<file path="src/rtl/demod_pkg.sv">
// ---------------------------------------------------------------------------
// demod_pkg
// Shared constants and types for the demodulator back end.
//   - Fixed-point layout of the resampled I/Q symbols (sign/int/frac widths).
//   - Legal BITS_PER_SYM values (BPSK = 1, QPSK = 2).
//   - QPSK phase-index type and the sign-quadrant to phase-index mapping.
// ---------------------------------------------------------------------------
package demod_pkg;

    localparam int SYM_WIDTH_DEF  = 1;
    localparam int INT_WIDTH_DEF  = 1;
    localparam int DEC_WIDTH_DEF  = 14;
    localparam int DATA_WIDTH_DEF = SYM_WIDTH_DEF + INT_WIDTH_DEF + DEC_WIDTH_DEF;

    localparam int BPS_BPSK = 1;
    localparam int BPS_QPSK = 2;

    // Phase index counts quadrants counter-clockwise from the first quadrant.
    typedef enum logic [1:0] {
        PH_0   = 2'd0,
        PH_90  = 2'd1,
        PH_180 = 2'd2,
        PH_270 = 2'd3
    } qpsk_phase_t;

    function automatic qpsk_phase_t qpsk_phase(input logic i_neg, input logic q_neg);
        case ({i_neg, q_neg})
            2'b00:   return PH_0;
            2'b10:   return PH_90;
            2'b11:   return PH_180;
            default: return PH_270;
        endcase
    endfunction

endpackage

</file>
<file path="src/rtl/byte_fifo2.sv">
// ---------------------------------------------------------------------------
// byte_fifo2
// Two-entry byte FIFO with a valid/ready read side.
// Ports:
//   clk, rstn           clock, asynchronous active-low reset
//   push, push_data     write request and byte; ignored when full unless the
//                       same edge also pops
//   full, empty         occupancy flags
//   out_data, out_valid head entry and non-empty flag
//   out_ready           downstream accepts the head entry
// ---------------------------------------------------------------------------
module byte_fifo2 (
    input  logic       clk,
    input  logic       rstn,
    input  logic       push,
    input  logic [7:0] push_data,
    output logic       full,
    output logic       empty,
    output logic [7:0] out_data,
    output logic       out_valid,
    input  logic       out_ready
);

    logic [7:0] mem [2];
    logic       wr_ptr;
    logic       rd_ptr;
    logic [1:0] count;
    logic       pop;
    logic       do_push;

    assign full      = (count == 2'd2);
    assign empty     = (count == 2'd0);
    assign out_valid = ~empty;
    assign out_data  = mem[rd_ptr];

    assign pop     = out_valid & out_ready;
    // When full, a simultaneous pop frees the head slot, which is the one
    // wr_ptr points at; the head is read combinationally before it is replaced.
    assign do_push = push & (~full | pop);

    // NOTE: state registers use non-blocking assignments so every flop samples
    // pre-edge values regardless of statement order.
    // NOTE: the storage is reset as well so out_data reads 0 after reset.
    always_ff @(posedge clk or negedge rstn) begin
        if (!rstn) begin
            mem[0] <= 8'd0;
            mem[1] <= 8'd0;
            wr_ptr <= 1'b0;
            rd_ptr <= 1'b0;
            count  <= 2'd0;
        end else begin
            if (do_push) begin
                mem[wr_ptr] <= push_data;
                wr_ptr      <= ~wr_ptr;
            end
            if (pop) begin
                rd_ptr <= ~rd_ptr;
            end
            case ({do_push, pop})
                2'b10:   count <= count + 2'd1;
                2'b01:   count <= count - 2'd1;
                default: count <= count;
            endcase
        end
    end

endmodule

</file>
<file path="src/rtl/mpsk_symbol_demapper.sv">
// ---------------------------------------------------------------------------
// mpsk_symbol_demapper
// Hard BPSK/QPSK decision on strobed I/Q symbols, optional differential
// decoding, MSB-first byte packing and a 2-entry valid/ready output FIFO.
// Optional feature macro: DEMAP_DIFF_DECODE_EN (differential decoding).
// Ports:
//   clk, rstn                clock, asynchronous active-low reset
//   mk                       symbol strobe
//   InputDataI, InputDataQ   signed symbol samples (only the sign is used)
//   sync_clr                 byte-alignment clear
//   out_data, out_valid,
//   out_ready                packed byte stream
//   overflow                 sticky: a byte was dropped on a full FIFO
//   drop_cnt                 saturating dropped-byte count
// ---------------------------------------------------------------------------
module mpsk_symbol_demapper
    import demod_pkg::*;
#(
    parameter int SYM_WIDTH    = SYM_WIDTH_DEF,
    parameter int INT_WIDTH    = INT_WIDTH_DEF,
    parameter int DEC_WIDTH    = DEC_WIDTH_DEF,
    parameter int BITS_PER_SYM = BPS_QPSK
) (
    input  logic                                   clk,
    input  logic                                   rstn,
    input  logic                                   mk,
    input  logic [SYM_WIDTH+INT_WIDTH+DEC_WIDTH-1:0] InputDataI,
    input  logic [SYM_WIDTH+INT_WIDTH+DEC_WIDTH-1:0] InputDataQ,
    input  logic                                   sync_clr,
    output logic [7:0]                             out_data,
    output logic                                   out_valid,
    input  logic                                   out_ready,
    output logic                                   overflow,
    output logic [7:0]                             drop_cnt
);

    localparam int DATA_WIDTH    = SYM_WIDTH + INT_WIDTH + DEC_WIDTH;
    localparam int SYMS_PER_BYTE = 8 / BITS_PER_SYM;
    localparam logic [2:0] LAST_SYM = 3'(SYMS_PER_BYTE - 1);

    generate
        if (BITS_PER_SYM != BPS_BPSK && BITS_PER_SYM != BPS_QPSK) begin : g_bad_bps
            $fatal(1, "mpsk_symbol_demapper: BITS_PER_SYM must be 1 or 2");
        end
    endgenerate

    logic                    i_neg;
    logic                    q_neg;
    logic [BITS_PER_SYM-1:0] sym_bits;
    logic [2:0]              sym_cnt;
    logic [7:0]              pack_reg;
    logic                    push_req;
    logic                    fifo_full;
    logic                    fifo_empty;
    logic                    drop;
    logic                    unused_mag;

    // Zero has a clear sign bit, so it decides as positive.
    assign i_neg = InputDataI[DATA_WIDTH-1];
    assign q_neg = InputDataQ[DATA_WIDTH-1];
    assign unused_mag = ^{InputDataI[DATA_WIDTH-2:0], InputDataQ[DATA_WIDTH-2:0]};

`ifdef DEMAP_DIFF_DECODE_EN
    logic [1:0]              k_full;
    logic [BITS_PER_SYM-1:0] k;
    logic [BITS_PER_SYM-1:0] k_prev;

    // NOTE: every combinational output gets a default first so no path
    // leaves it unassigned and infers a latch.
    always_comb begin
        k_full = 2'd0;
        if (BITS_PER_SYM == BPS_BPSK) begin
            k_full = {1'b0, i_neg};
        end else begin
            k_full = 2'(qpsk_phase(i_neg, q_neg));
        end
        k = k_full[BITS_PER_SYM-1:0];
        // Modular subtraction in BITS_PER_SYM bits gives the phase step.
        sym_bits = k - k_prev;
    end

    // The reference follows every strobed symbol, including one that arrives
    // with sync_clr, since byte alignment is unrelated to carrier phase.
    always_ff @(posedge clk or negedge rstn) begin
        if (!rstn) begin
            k_prev <= '0;
        end else if (mk) begin
            k_prev <= k;
        end
    end
`else
    logic [1:0] dir_full;

    // NOTE: every combinational output gets a default first so no path
    // leaves it unassigned and infers a latch.
    always_comb begin
        dir_full = 2'd0;
        if (BITS_PER_SYM == BPS_BPSK) begin
            dir_full = {1'b0, i_neg};
        end else begin
            dir_full = {i_neg, q_neg};
        end
        sym_bits = dir_full[BITS_PER_SYM-1:0];
    end
`endif

    // Packing: symbols enter at the LSB so the first one lands in the MSBs.
    // The completed byte stays in pack_reg for the edge that pushes it; a new
    // symbol on that same edge shifts in only after the FIFO has sampled it.
    always_ff @(posedge clk or negedge rstn) begin
        if (!rstn) begin
            sym_cnt  <= 3'd0;
            pack_reg <= 8'd0;
            push_req <= 1'b0;
        end else begin
            push_req <= 1'b0;
            if (sync_clr) begin
                if (mk) begin
                    pack_reg <= 8'(sym_bits);
                    sym_cnt  <= 3'd1;
                end else begin
                    pack_reg <= 8'd0;
                    sym_cnt  <= 3'd0;
                end
            end else if (mk) begin
                pack_reg <= {pack_reg[7-BITS_PER_SYM:0], sym_bits};
                if (sym_cnt == LAST_SYM) begin
                    sym_cnt  <= 3'd0;
                    push_req <= 1'b1;
                end else begin
                    sym_cnt <= sym_cnt + 3'd1;
                end
            end
        end
    end

    byte_fifo2 u_fifo (
        .clk       (clk),
        .rstn      (rstn),
        .push      (push_req),
        .push_data (pack_reg),
        .full      (fifo_full),
        .empty     (fifo_empty),
        .out_data  (out_data),
        .out_valid (out_valid),
        .out_ready (out_ready)
    );

    // A push into a full FIFO is lost only if the same edge does not pop.
    assign drop = push_req & fifo_full & ~(out_valid & out_ready);

    always_ff @(posedge clk or negedge rstn) begin
        if (!rstn) begin
            overflow <= 1'b0;
            drop_cnt <= 8'd0;
        end else if (drop) begin
            overflow <= 1'b1;
            if (drop_cnt != 8'hFF) begin
                drop_cnt <= drop_cnt + 8'd1;
            end
        end
    end

endmodule
</file>
<file path="config.mk">
export PLATFORM = asap7
export DESIGN_NAME = mpsk_symbol_demapper
export DESIGN_NICKNAME = d
export VERILOG_FILES = /design/src/rtl/demod_pkg.sv /design/src/rtl/byte_fifo2.sv /design/src/rtl/mpsk_symbol_demapper.sv
export SDC_FILE = /design/constraint.sdc
export NUM_CORES = 1
export LEC_CHECK = 0
export ABC_AREA = 1
export BUFFER_PORTS_ARGS = -buffer_cell BUFx3_ASAP7_75t_R
export CORE_UTILIZATION = 48
export CORNER = TC
export DETAILED_ROUTE_END_ITERATION = 8
export PLACE_DENSITY_LB_ADDON = 0.2
export SLEW_MARGIN = 30
export SYNTH_ARGS = -nofsm -noshare
export SYNTH_HDL_FRONTEND = slang
export SYNTH_HIERARCHICAL = 1
export SYNTH_MINIMUM_KEEP_SIZE = 0
export SYNTH_SLANG_ARGS = --single-unit
export TNS_END_PERCENT = 1
</file>
<file path="constraint.sdc">
# times in ps, capacitances in fF
create_clock -name clk -period 320 [get_ports clk]
set_clock_uncertainty 10 [all_clocks]
set_input_delay 80 -clock clk [delete_from_list [all_inputs] [get_ports clk]]
set_output_delay 80 -clock clk [all_outputs]
set_load 3 [all_outputs]
</file>
==> metrics.md, run 1 <==
| Metric | Value |
|---|---|
| Outcome | `finished clean` |
| Share of cells above drive strength 1 | `20.75%` |
| Critical path arrival | `217 ps` |
| Port bufs | `24` |
| WS Path Type | `reg -> out` |
| Worst vdd rail ir drop | `0.003138 V` |
| Post-Route Setup TNS | `0 ps` |
| DR WL/cell | `about 1.3 um` |
| Ys Warns | `33` |
| Layout Nets | `330` |
| Core ar. | `63.42 um2` |
| RD Place Congestion | `0.5309` |
| Clock sinks | `41` |
| Final setup fails | `0` |
| Nature of the critical path endpoint | `primary output` |
| Syn Area/Cell | `0.1435 um2` |
| Post-DRT Antenna Nets | `0` |
| Inserted Diodes | `0` |
| Global route overflow | `0` |
| Remaining DRCs | `0` |
| Hpwl dp | `344.8 um` |
| Die Area | `102.9 um2` |
| Drt first pass iters | `3` |
| LEAKAGE | `25.56 nW` |
| Final period utilization | `95.82%` |
| Global-route wire length before repair | `slightly below 800 um` |
| Worst min path class | `in -> async` |
| Post-layout util | `59.68%` |
| Post-synthesis instance total | `about 220` |
| DR WL M4 | `32 um` |
| Max_cap viols | `0` |
| GRT busiest layer | `M2` |
| CP Launch Type | `flip-flop` |
| Wire length on M2 | `approximately 180 um` |
| Max FFs per register | `16` |
| Initial Util | `between 50% and 60%` |
| Vias in the first global route | `1864` |
| Hold-fix buffers at CTS | `0` |
| Sequential area share after synthesis | `48.79%` |
| Worst-path clk slew | `around 35 ps` |
| Root buf cell | `BUFx2` |
| F_max | `3261 MHz` |
| Largest net degree at the start of global routing | `42` |
| Max Slew Vio Count | `0` |
| Final Hold Violating Endpoints | `0` |
| M3 Use GR | `12.17%` |
| Die H | `10.15 um` |
| Drt via density | `about 5.7` |
| Gr usage total | `5.935%` |
| Flop-to-flop setup slack | `53 ps` |
| Commonest cells after routing, fill and taps aside | `46 x INVx1, 41 x DFFASRHQNx1, 41 x TIEHIx1, 29 x BUFx3, 28 x NAND2x1` |
| Max clock buf depth | `2` |
| Slew @ Worst Pin | `119.3 ps` |
| Post-synthesis register bit count | `41` |
| IO Count | `55` |
| CTS Buf Count | `5` |
| Leading cell type in the layout, fill and taps excluded | `INVx1` |
| Die W | `10.15 um` |
| Row count | `29` |
| RSZ-0062 raised after global routing | `no` |
| Max-Slew Margin vs Limit | `62.72%` |
| FILL cells | `359` |
| H-tree lvl count | `2` |
| Critical Path Fanout Max | `17` |
| Routed wire length | `465 um` |
| CTS tree | `done` |
| Routed M3 length | `236 um` |
| Via count | `1990` |
| GR Util M2 | `12.88%` |
| M4 Use GR | `2.433%` |
| Power density cells | `10920 mW/mm2` |
| CP required | `230 ps` |
| Initial DRC count | `20` |
| Minimum clock period | `306.6 ps` |
| Area grow syn2layout | `18.81%` |
| Clock latency on the worst-skew pair | `~52 ps` |
| Mapped cell area | `31.86 um2` |
| Synth cell types | `28` |
-- power breakdown --
part	internal (W)	leakage [nW]	switching [W]
registers	0.000145	6.55	0.0000190
logic	0.0000838	18.5	0.0000953
clock network	0.0000251	0.546	0.0000453
total	0.000254	25.6	0.000160
-- per-stage QoR --
step	hold slack, ps	power [W]	setup slack, ps	cells	cell area [um2]
after floorplan	43.90	0.0003005	62.75	261	33.56
after global placement	45.99	0.0003351	55.74	340	36.89
after detailed placement	46.00	0.0003367	55.67	340	36.89
after CTS	29.53	0.0004055	4.345	348	37.47
after global routing	27.57	0.0004297	3.355	352	37.85
final	30.05	0.0004134	13.37	352	37.85
-- final timing paths --
check,startpoint,end,cells past startpoint
max in group asynchronous,rstn,overflow$_DFFE_PN0P_,1
setup reg to reg,u_fifo/count[0]$_DFFE_PN0P_,drop_cnt[2]$_DFFE_PN0P_,8
hold reg to reg,overflow$_DFFE_PN0P_,overflow$_DFFE_PN0P_,1
hold / removal,rstn,u_fifo/mem[13]$_DFFE_PN0P_,1
min in group clk,InputDataQ[15],pack_reg[0]$_DFFE_PN0P_,2
setup / recovery,u_fifo/rd_ptr$_DFFE_PN0P_,out_data[5],4
-- critical path, stage by stage, from the launching register on --
cell,delay [ps]
DFFASRHQNx1,63
BUFx4f,34
NOR2x1,19
AO21x1,24
BUFx3,21
-- synthesized netlist by cell type, drive strengths merged --
| cell type | count | area share [%] |
|---|---|---|
| XNOR2 | 1 | 0.50 |
| AO22 | 8 | 3.3 |
| XOR2 | 7 | 3.6 |
| AND3 | 1 | 0.27 |
| AND4 | 1 | 0.32 |
| BUF | 5 | 2.0 |
| TIEHI | 2 | 0.27 |
| AOI21 | 4 | 1.5 |
| AND2 | 1 | 0.27 |
| INV | 49 | 7.0 |
| NAND3 | 2 | 1.0 |
| NAND2 | 33 | 10 |
| OAI21 | 22 | 8.1 |
| DFFASRHQN | 41 | 49 |
| OA211 | 2 | 0.73 |
| OR3 | 1 | 0.27 |
| NOR2 | 22 | 6.6 |
| AO21 | 18 | 4.9 |
| OA21 | 2 | 0.64 |
-- what timing repair did --
| action | CTS | global route |
|---|---|---|
| gates resized for setup | 0 | 1 |
| endpoints found under the setup margin | 0 | 3 |
| setup buffers | 0 | 4 |
-- logic make-up after synthesis --
kind of cell	count (synthesis)	synth area share, %
AND/OR/NAND/NOR	61	18.72
AO/OA/AOI/OAI	56	19.13
buffers and inverters	54	9.016
flip-flops	41	48.79
XOR/XNOR	8	4.073
other	2	0.2746
-- final cells by class --
class                           instances  area (um2)  share of cell area (%)
Inverter                               49       2.231                   5.894
Tie cell                               41       1.793                   4.738
Clock buffer                            8      0.5832                   1.541
Sequential cell                        41       15.54                   41.06
Timing Repair Buffer                   30       2.654                   7.011
Tap cell                               58       1.691                   4.468
Multi-Input combinational cell        125       13.36                   35.29
-- layer usage --
metal  vias to the layer above  part of all wire, %
M5                           0                  2.8
M3                          69                   51
M2                        1124                   40
M7                           -                    0
M6                           0                    0
M1                         780                    -
M4                          17                  6.9
Power figures use the tool's default switching activity.
==> inputs of run 2 (changes only) <==
--- a/config.mk
+++ b/config.mk
@@ -10,7 +10,7 @@
 export CORE_UTILIZATION = 48
 export CORNER = TC
 export DETAILED_ROUTE_END_ITERATION = 8
-export PLACE_DENSITY_LB_ADDON = 0.2
+export PLACE_DENSITY = 0.73
 export SLEW_MARGIN = 30
 export SYNTH_ARGS = -nofsm -noshare
 export SYNTH_HDL_FRONTEND = slang
==> run 2 against run 1 <==
Net effect: sequential share of layout area decreased by 0.20 points; cell count decreased by 0.28%; total power increased by 4.7%; register-to-register slack worse by 3 ps; clock-buffer cell count decreased by 1; sequential power barely moved; routed wire length decreased by 6.5%; non-clock buffer count fell by 1; sequential cell count stayed put; core utilization rose by 0.30 points; critical path depth is the same.
==> metrics.md, run 2 (synthesized netlist as in run 1, its figures left out) <==
| Metric | Value |
|---|---|
| Area of the multi-input gates | `13.36 um2 (unchanged)` |
| Area grow syn2layout | `19.41%` |
| Final period utilization | `96.11% (+0.28 points)` |
| Initial DRC count | `42 (+110%)` |
| Cells after DPL | `340 (unchanged)` |
| WS Path Type | `reg -> out` |
| CTS Buf Count | `5 (unchanged)` |
| Final Hold Violating Endpoints | `0 (unchanged)` |
| Leading cell type in the layout, fill and taps excluded | `INVx1` |
| Largest net degree at the start of global routing | `42 (unchanged)` |
| Hpwl dp | `320 um (-7.2%)` |
| Critical path arrival | `218 ps (about the same)` |
| Max clock buf depth | `2 (unchanged)` |
| Minimum clock period | `307.5 ps (+0.9108 ps)` |
| Hold-fix buffers at CTS | `0 (unchanged)` |
| Max_cap viols | `0 (unchanged)` |
| DR WL/cell | `1.239 um (-6.2%)` |
| Die W | `10.15 um (unchanged)` |
| LEAKAGE | `25.96 nW (+1.6%)` |
| Max FFs per register | `16 (unchanged)` |
| RSZ-0062 raised after global routing | `no` |
| Storage element area | `15.54 um2 (unchanged)` |
| Max Slew Vio Count | `0 (unchanged)` |
| Clock latency on the worst-skew pair | `53 ps (+2 ps)` |
| Clock sinks | `41 (unchanged)` |
| CP required | `230 ps (about the same)` |
| Vias in the first global route | `1824 (-2.1%)` |
| Nature of the critical path endpoint | `primary output` |
| Share of cells above drive strength 1 | `20.48% (-0.27 points)` |
| Outcome | `finished clean` |
| Largest stage delay, worst path | `64 ps (about the same)` |
| Worst min path class | `in -> async` |
| Die Area | `102.9 um2 (unchanged)` |
| Global route overflow | `0 (unchanged)` |
| Max-Slew Margin vs Limit | `57.07% (-5.6 points)` |
| Critical Path Fanout Max | `17 (unchanged)` |
| Commonest cells after routing, fill and taps aside | `46 x INVx1, 41 x DFFASRHQNx1, 41 x TIEHIx1, 28 x NAND2x1, 28 x BUFx3` |
| F_max | `3252 MHz (-0.30%)` |
| Post-DRT Antenna Nets | `0 (unchanged)` |
| Layout Nets | `329 (-0.30%)` |
| CP Launch Type | `flip-flop` |
| Worst vdd rail ir drop | `0.002574 V (-18%)` |
| Core ar. | `63.42 um2 (unchanged)` |
| Remaining DRCs | `0 (unchanged)` |
| Die H | `10.15 um (unchanged)` |
| Gr usage total | `5.855% (-0.079 points)` |
| Port bufs | `24 (unchanged)` |
| RD Place Congestion | `0.5494 (+3.5%)` |
| Wire length on M2 | `168 um (-8.7%)` |
| Drt first pass iters | `3 (unchanged)` |
| Final setup fails | `0 (unchanged)` |
| Power density cells | `11380 mW/mm2 (+4.2%)` |
| Global-route wire length before repair | `775 um (-0.90%)` |
| Root buf cell | `BUFx2` |
| Row count | `29 (unchanged)` |
| FILL cells | `357 (-0.56%)` |
| Slew @ Worst Pin | `137.4 ps (+18.07 ps)` |
| CTS tree | `done` |
| Initial Util | `50.23% (unchanged)` |
| Routed M3 length | `219 um (-7.2%)` |
| DR WL M4 | `32 um (unchanged)` |
| Final Non-Filler Cells | `351 (-0.28%)` |
| Critical path cell sequence | `BUFx4f, NOR2x1, AO21x1, BUFx3` |
| Drt via density | `5.544 (-1.9%)` |
| Via count | `1946 (-2.2%)` |
| H-tree lvl count | `2 (unchanged)` |
| Post-Route Setup TNS | `0 ps (unchanged)` |
| Slowest cell on the critical path | `DFFASRHQNx1` |
| Worst-path clk slew | `37 ps (+3 ps)` |
| Total Power | `0.0004329 W (+4.7%)` |
| Routed wire length | `435 um (-6.5%)` |
| Inserted Diodes | `0 (unchanged)` |
| IO Count | `55 (unchanged)` |
==> run 2: path summary, 6_finish.rpt <==
| kind | from | endpoint | slack (ps) | depth (start not counted) |
|---|---|---|---|---|
| worst max-delay path | u_fifo/rd_ptr$_DFFE_PN0P_ | out_data[5] | 12 | 4 |
| worst min-delay path | rstn | u_fifo/mem[10]$_DFFE_PN0P_ | 22 | 1 |
| worst max register to register | u_fifo/count[0]$_DFFE_PN0P_ | drop_cnt[0]$_DFFE_PN0P_ | 50 | 7 |
| max in group asynchronous | rstn | u_fifo/count[1]$_DFFE_PN0P_ | 237 | 1 |
| min in group clk | InputDataQ[15] | pack_reg[0]$_DFFE_PN0P_ | 29 | 2 |
| worst min register to register | overflow$_DFFE_PN0P_ | overflow$_DFFE_PN0P_ | 44 | 1 |
==> run 2: power by group <==
group | switching [W] | leakage, nW | internal (W)
clock network | 0.0000498 | 1.06 | 0.0000436
logic | 0.0000942 | 18.4 | 0.0000817
registers | 0.0000189 | 6.55 | 0.000145
total | 0.000163 | 26.0 | 0.000270
==> run 2: worst max-delay path: cells and delay by family (launching register included) <==
kind	cells	cell delay, ps
AO/OA/AOI/OAI	1	24
AND/OR/NAND/NOR	1	18
buffers and inverters	2	55
flip-flops	1	64
==> run 2: metal layers <==
layer / vias to the layer above / track usage [%] / share of wire, %
M1: 779 / - / -
M2: 1080 / 12.72 / 39
M3: 70 / 11.70 / 50
M4: 17 / 2.311 / 7.4
M5: 0 / 1.986 / 3.0
M6: 0 / 0 / 0
M7: - / 0 / 0
==> run 2: area by class of cell <==
type | count | area share [%]
Tie cell | 41 | 4.714
Clock buffer | 7 | 2.031
Clock inverter | 1 | 0.2300
Inverter | 49 | 5.864
Sequential cell | 41 | 40.86
Multi-Input combinational cell | 125 | 35.11
Timing Repair Buffer | 29 | 6.746
Tap cell | 58 | 4.446
==> run 2: through the flow <==
stage	setup slack (ps)	cell area, um2	hold slack, ps	util (%)
6_report	12.46	38.04	22.12	59.98
5_1_grt	0.1675	38.04	24.14	59.98
4_1_cts	1.284	37.75	26.73	59.52
3_5_place_dp	55.13	36.89	46.67	58.16
2_1_floorplan	62.75	33.56	43.90	-
3_3_place_gp	55.47	36.89	46.15	58.16
==> run 2: what timing repair did <==
action / in CTS / in global routing
gates resized for setup: 0 / 1
setup endpoints to repair: 0 / 7
setup buffers: 0 / 3
==> inputs of run 3 (changes only) <==
--- a/config.mk
+++ b/config.mk
@@ -5,10 +5,10 @@
 export SDC_FILE = /design/constraint.sdc
 export NUM_CORES = 1
 export LEC_CHECK = 0
-export ABC_AREA = 1
 export BUFFER_PORTS_ARGS = -buffer_cell BUFx3_ASAP7_75t_R
 export CORE_UTILIZATION = 48
 export CORNER = TC
+export CTS_CLUSTER_SIZE = 16
 export DETAILED_ROUTE_END_ITERATION = 8
 export PLACE_DENSITY = 0.73
 export SLEW_MARGIN = 30
==> run 3 against run 2 <==
Net effect: critical path type unchanged; critical path depth did not move; maximum frequency barely moved; highest routed layer unchanged; sequential share of layout area rose by 3.0 points; first-iteration DRC count fell by 60%; setup slack got worse by 0.24 ps; clock-buffer cell count did not move; via count fell by 2.9%; critical endpoint is now out_data[3].
==> metrics.md, run 3 <==
| Metric | Value |
|---|---|
| Outcome | `finished clean` |
| Critical Path Fanout Max | `17 (unchanged)` |
| Worst Path Buf+Inv | `2 (unchanged)` |
| CP required | `230 ps (about the same)` |
| Die W | `9.883 um (-2.6%)` |
| Slowest cell on the critical path | `DFFASRHQNx1` |
| Hold_ws | `29.23 ps (+7.109 ps)` |
| Power density cells | `11910 mW/mm2 (+4.7%)` |
| CP delay by family, top | `flip-flops` |
| Critical path cell sequence | `BUFx4f, NAND2x1, OA21x2, BUFx3` |
| Sw frac | `34.70% (-2.9 points)` |
| # resized after CTS | `0 (unchanged)` |
| Worst vdd rail ir drop | `0.002583 V (+0.34%)` |
| Area grow syn2layout | `18.82%` |
| CP Launch Type | `flip-flop` |
| Worst setup startpoint | `u_fifo/rd_ptr$_DFFE_PN0P_` |
| Drt first pass iters | `3 (unchanged)` |
| Clock latency on the worst-skew pair | `52 ps (about the same)` |
| Drt via density | `5.777 (+4.2%)` |
| Remaining DRCs | `0 (unchanged)` |
| Reg-to-reg startpoint | `u_fifo/count[1]$_DFFE_PN0P_` |
| LEAKAGE | `24.57 nW (-5.4%)` |
| Max-Slew Margin vs Limit | `62.89% (+5.8 points)` |
| Sw power | `0.0001466 W (-10%)` |
| Critical path arrival | `218 ps (about the same)` |
| Layout Nets | `308 (-6.4%)` |
| F_max | `3249 MHz (about the same)` |
| Max clock buf depth | `2 (unchanged)` |
| Via count | `1889 (-2.9%)` |
| Post-Route Setup TNS | `0 ps (unchanged)` |
| Hpwl dp | `313.8 um (-1.9%)` |
| Minimum clock period | `307.8 ps (+0.2350 ps)` |
| Clock sinks | `41 (unchanged)` |
| Inserted Diodes | `0 (unchanged)` |
| CTS Buf Count | `5 (unchanged)` |
| Row count | `28 (-3.4%)` |
| H-tree lvl count | `2 (unchanged)` |
| Die H | `9.883 um (-2.6%)` |
| CTS tree | `done` |
| Max Slew Vio Count | `0 (unchanged)` |
| Core ar. | `59.19 um2 (-6.7%)` |
| Ys Warns | `33 (unchanged)` |
| Clk network pwr share | `17.7% (-3.9 points)` |
| Gate power share | `41.0% (+0.4 points)` |
| Final setup fails | `0 (unchanged)` |
| Root buf cell | `BUFx2` |
| Largest net degree at the start of global routing | `42 (unchanged)` |
| RSZ-0062 raised after global routing | `no` |
| Post-synthesis instance total | `205 (-7.7%)` |
| RD Place Congestion | `0.5532 (+0.69%)` |
| Global route overflow | `0 (unchanged)` |
| Initial DRC count | `17 (-60%)` |
| IO Count | `55 (unchanged)` |
| Commonest cells after routing, fill and taps aside | `41 x DFFASRHQNx1, 41 x TIEHIx1, 36 x INVx1, 26 x BUFx3, 25 x NAND2x1` |
| FILL cells | `339 (-5.0%)` |
| Port bufs | `24 (unchanged)` |
| Share of cells above drive strength 1 | `30.26% (+9.8 points)` |
| Largest stage delay, worst path | `64 ps (about the same)` |
| Syn Area/Cell | `0.1455 um2 (+1.4%)` |
| Final Hold Violating Endpoints | `0 (unchanged)` |
| WS Path Type | `reg -> out` |
| Worst-path clk slew | `34 ps (-3 ps)` |
| Post-DRT Antenna Nets | `0 (unchanged)` |
| Internal power | `0.0002757 W (+2.2%)` |
| Routed wire length | `433 um (-0.46%)` |
| Max FFs per register | `16 (unchanged)` |
| Power share of the sequential group | `41.3% (+3.5 points)` |
| Initial Util | `50.39% (+0.17 points)` |
| Max_cap viols | `0 (unchanged)` |
| Worst min path class | `in -> async` |
| DR WL/cell | `1.324 um (+6.8%)` |
| Vias in the first global route | `1754 (-3.8%)` |
| # Post-CTS Setup Buffers | `0 (unchanged)` |
| Hold-fix buffers at CTS | `0 (unchanged)` |
| Die Area | `97.67 um2 (-5.1%)` |
| Slew @ Worst Pin | `118.7 ps (-18.64 ps)` |
| Global-route wire length before repair | `741 um (-4.4%)` |
| Final period utilization | `96.18% (about the same)` |
| Mapped cell area | `29.83 um2 (-6.4%)` |
| Nature of the critical path endpoint | `primary output` |
| Gr usage total | `5.760% (-0.095 points)` |
==> run 3: worst reg2reg max path, stage delays in order (launching register included) <==
cell	delay (ps)
DFFASRHQNx1	80
INVx1	34
AND2x2	28
INVx1	9
OR4x2	53
OR3x1	38
XNOR2x1	14
==> run 3: area by class of cell <==
cell class	instances	area, um2	share of cell area, %
multi-input cells	118	11.82	33.36
clock buffers	7	0.6124	1.728
repair buffers	27	2.391	6.746
flip-flops and latches	41	15.54	43.85
inverters	37	1.648	4.648
well taps	56	1.633	4.607
tie cells	41	1.793	5.060
==> run 3: worst paths after layout <==
kind | end | slack, ps | depth (start not counted)
min in group clk | pack_reg[0]$_DFFE_PN0P_ | 32 | 2
worst min-delay path | pack_reg[6]$_DFFE_PN0P_ | 29 | 1
worst min register to register | overflow$_DFFE_PN0P_ | 44 | 1
worst max-delay path | out_data[3] | 12 | 4
max in group asynchronous | drop_cnt[3]$_DFFE_PN0P_ | 240 | 1
worst max register to register | drop_cnt[5]$_DFFE_PN0P_ | 34 | 6
==> run 3: power groups by stage <==
stage                     Sequential [W]   Clock, W  Combinational (W)
after floorplan                 0.000178          0           0.000131
after global placement          0.000178          0           0.000172
after detailed placement        0.000178          0           0.000173
after CTS                       0.000174  0.0000762           0.000174
after global routing            0.000176  0.0000794           0.000181
final                           0.000174  0.0000748           0.000173
==> run 3: metrics by stage <==
step                      total power, W  utilization, %  area [um2]  instances  setup slack, ps
after global placement         0.0003495           58.79       34.80        320            39.44
final                          0.0004223           59.88       35.44        327            12.22
after CTS                      0.0004240           59.83       35.41        327            8.278
after detailed placement       0.0003515           58.79       34.80        320            39.35
after floorplan                0.0003089               -       31.54        244            44.79
after global routing           0.0004361           59.88       35.44        327            3.334
==> run 3: metal layers <==
| metal | vias to the layer above | part of all wire [%] | global-route usage (%) | wire length (um) |
|---|---|---|---|---|
| M7 | - | 0 | 0 | 0 |
| M6 | 0 | 0 | 0 | 0 |
| M5 | 0 | 3.2 | 1.895 | 14 |
| M4 | 24 | 7.2 | 2.191 | 31 |
| M3 | 77 | 48 | 11.47 | 209 |
| M2 | 1044 | 41 | 12.62 | 178 |
| M1 | 744 | - | - | - |
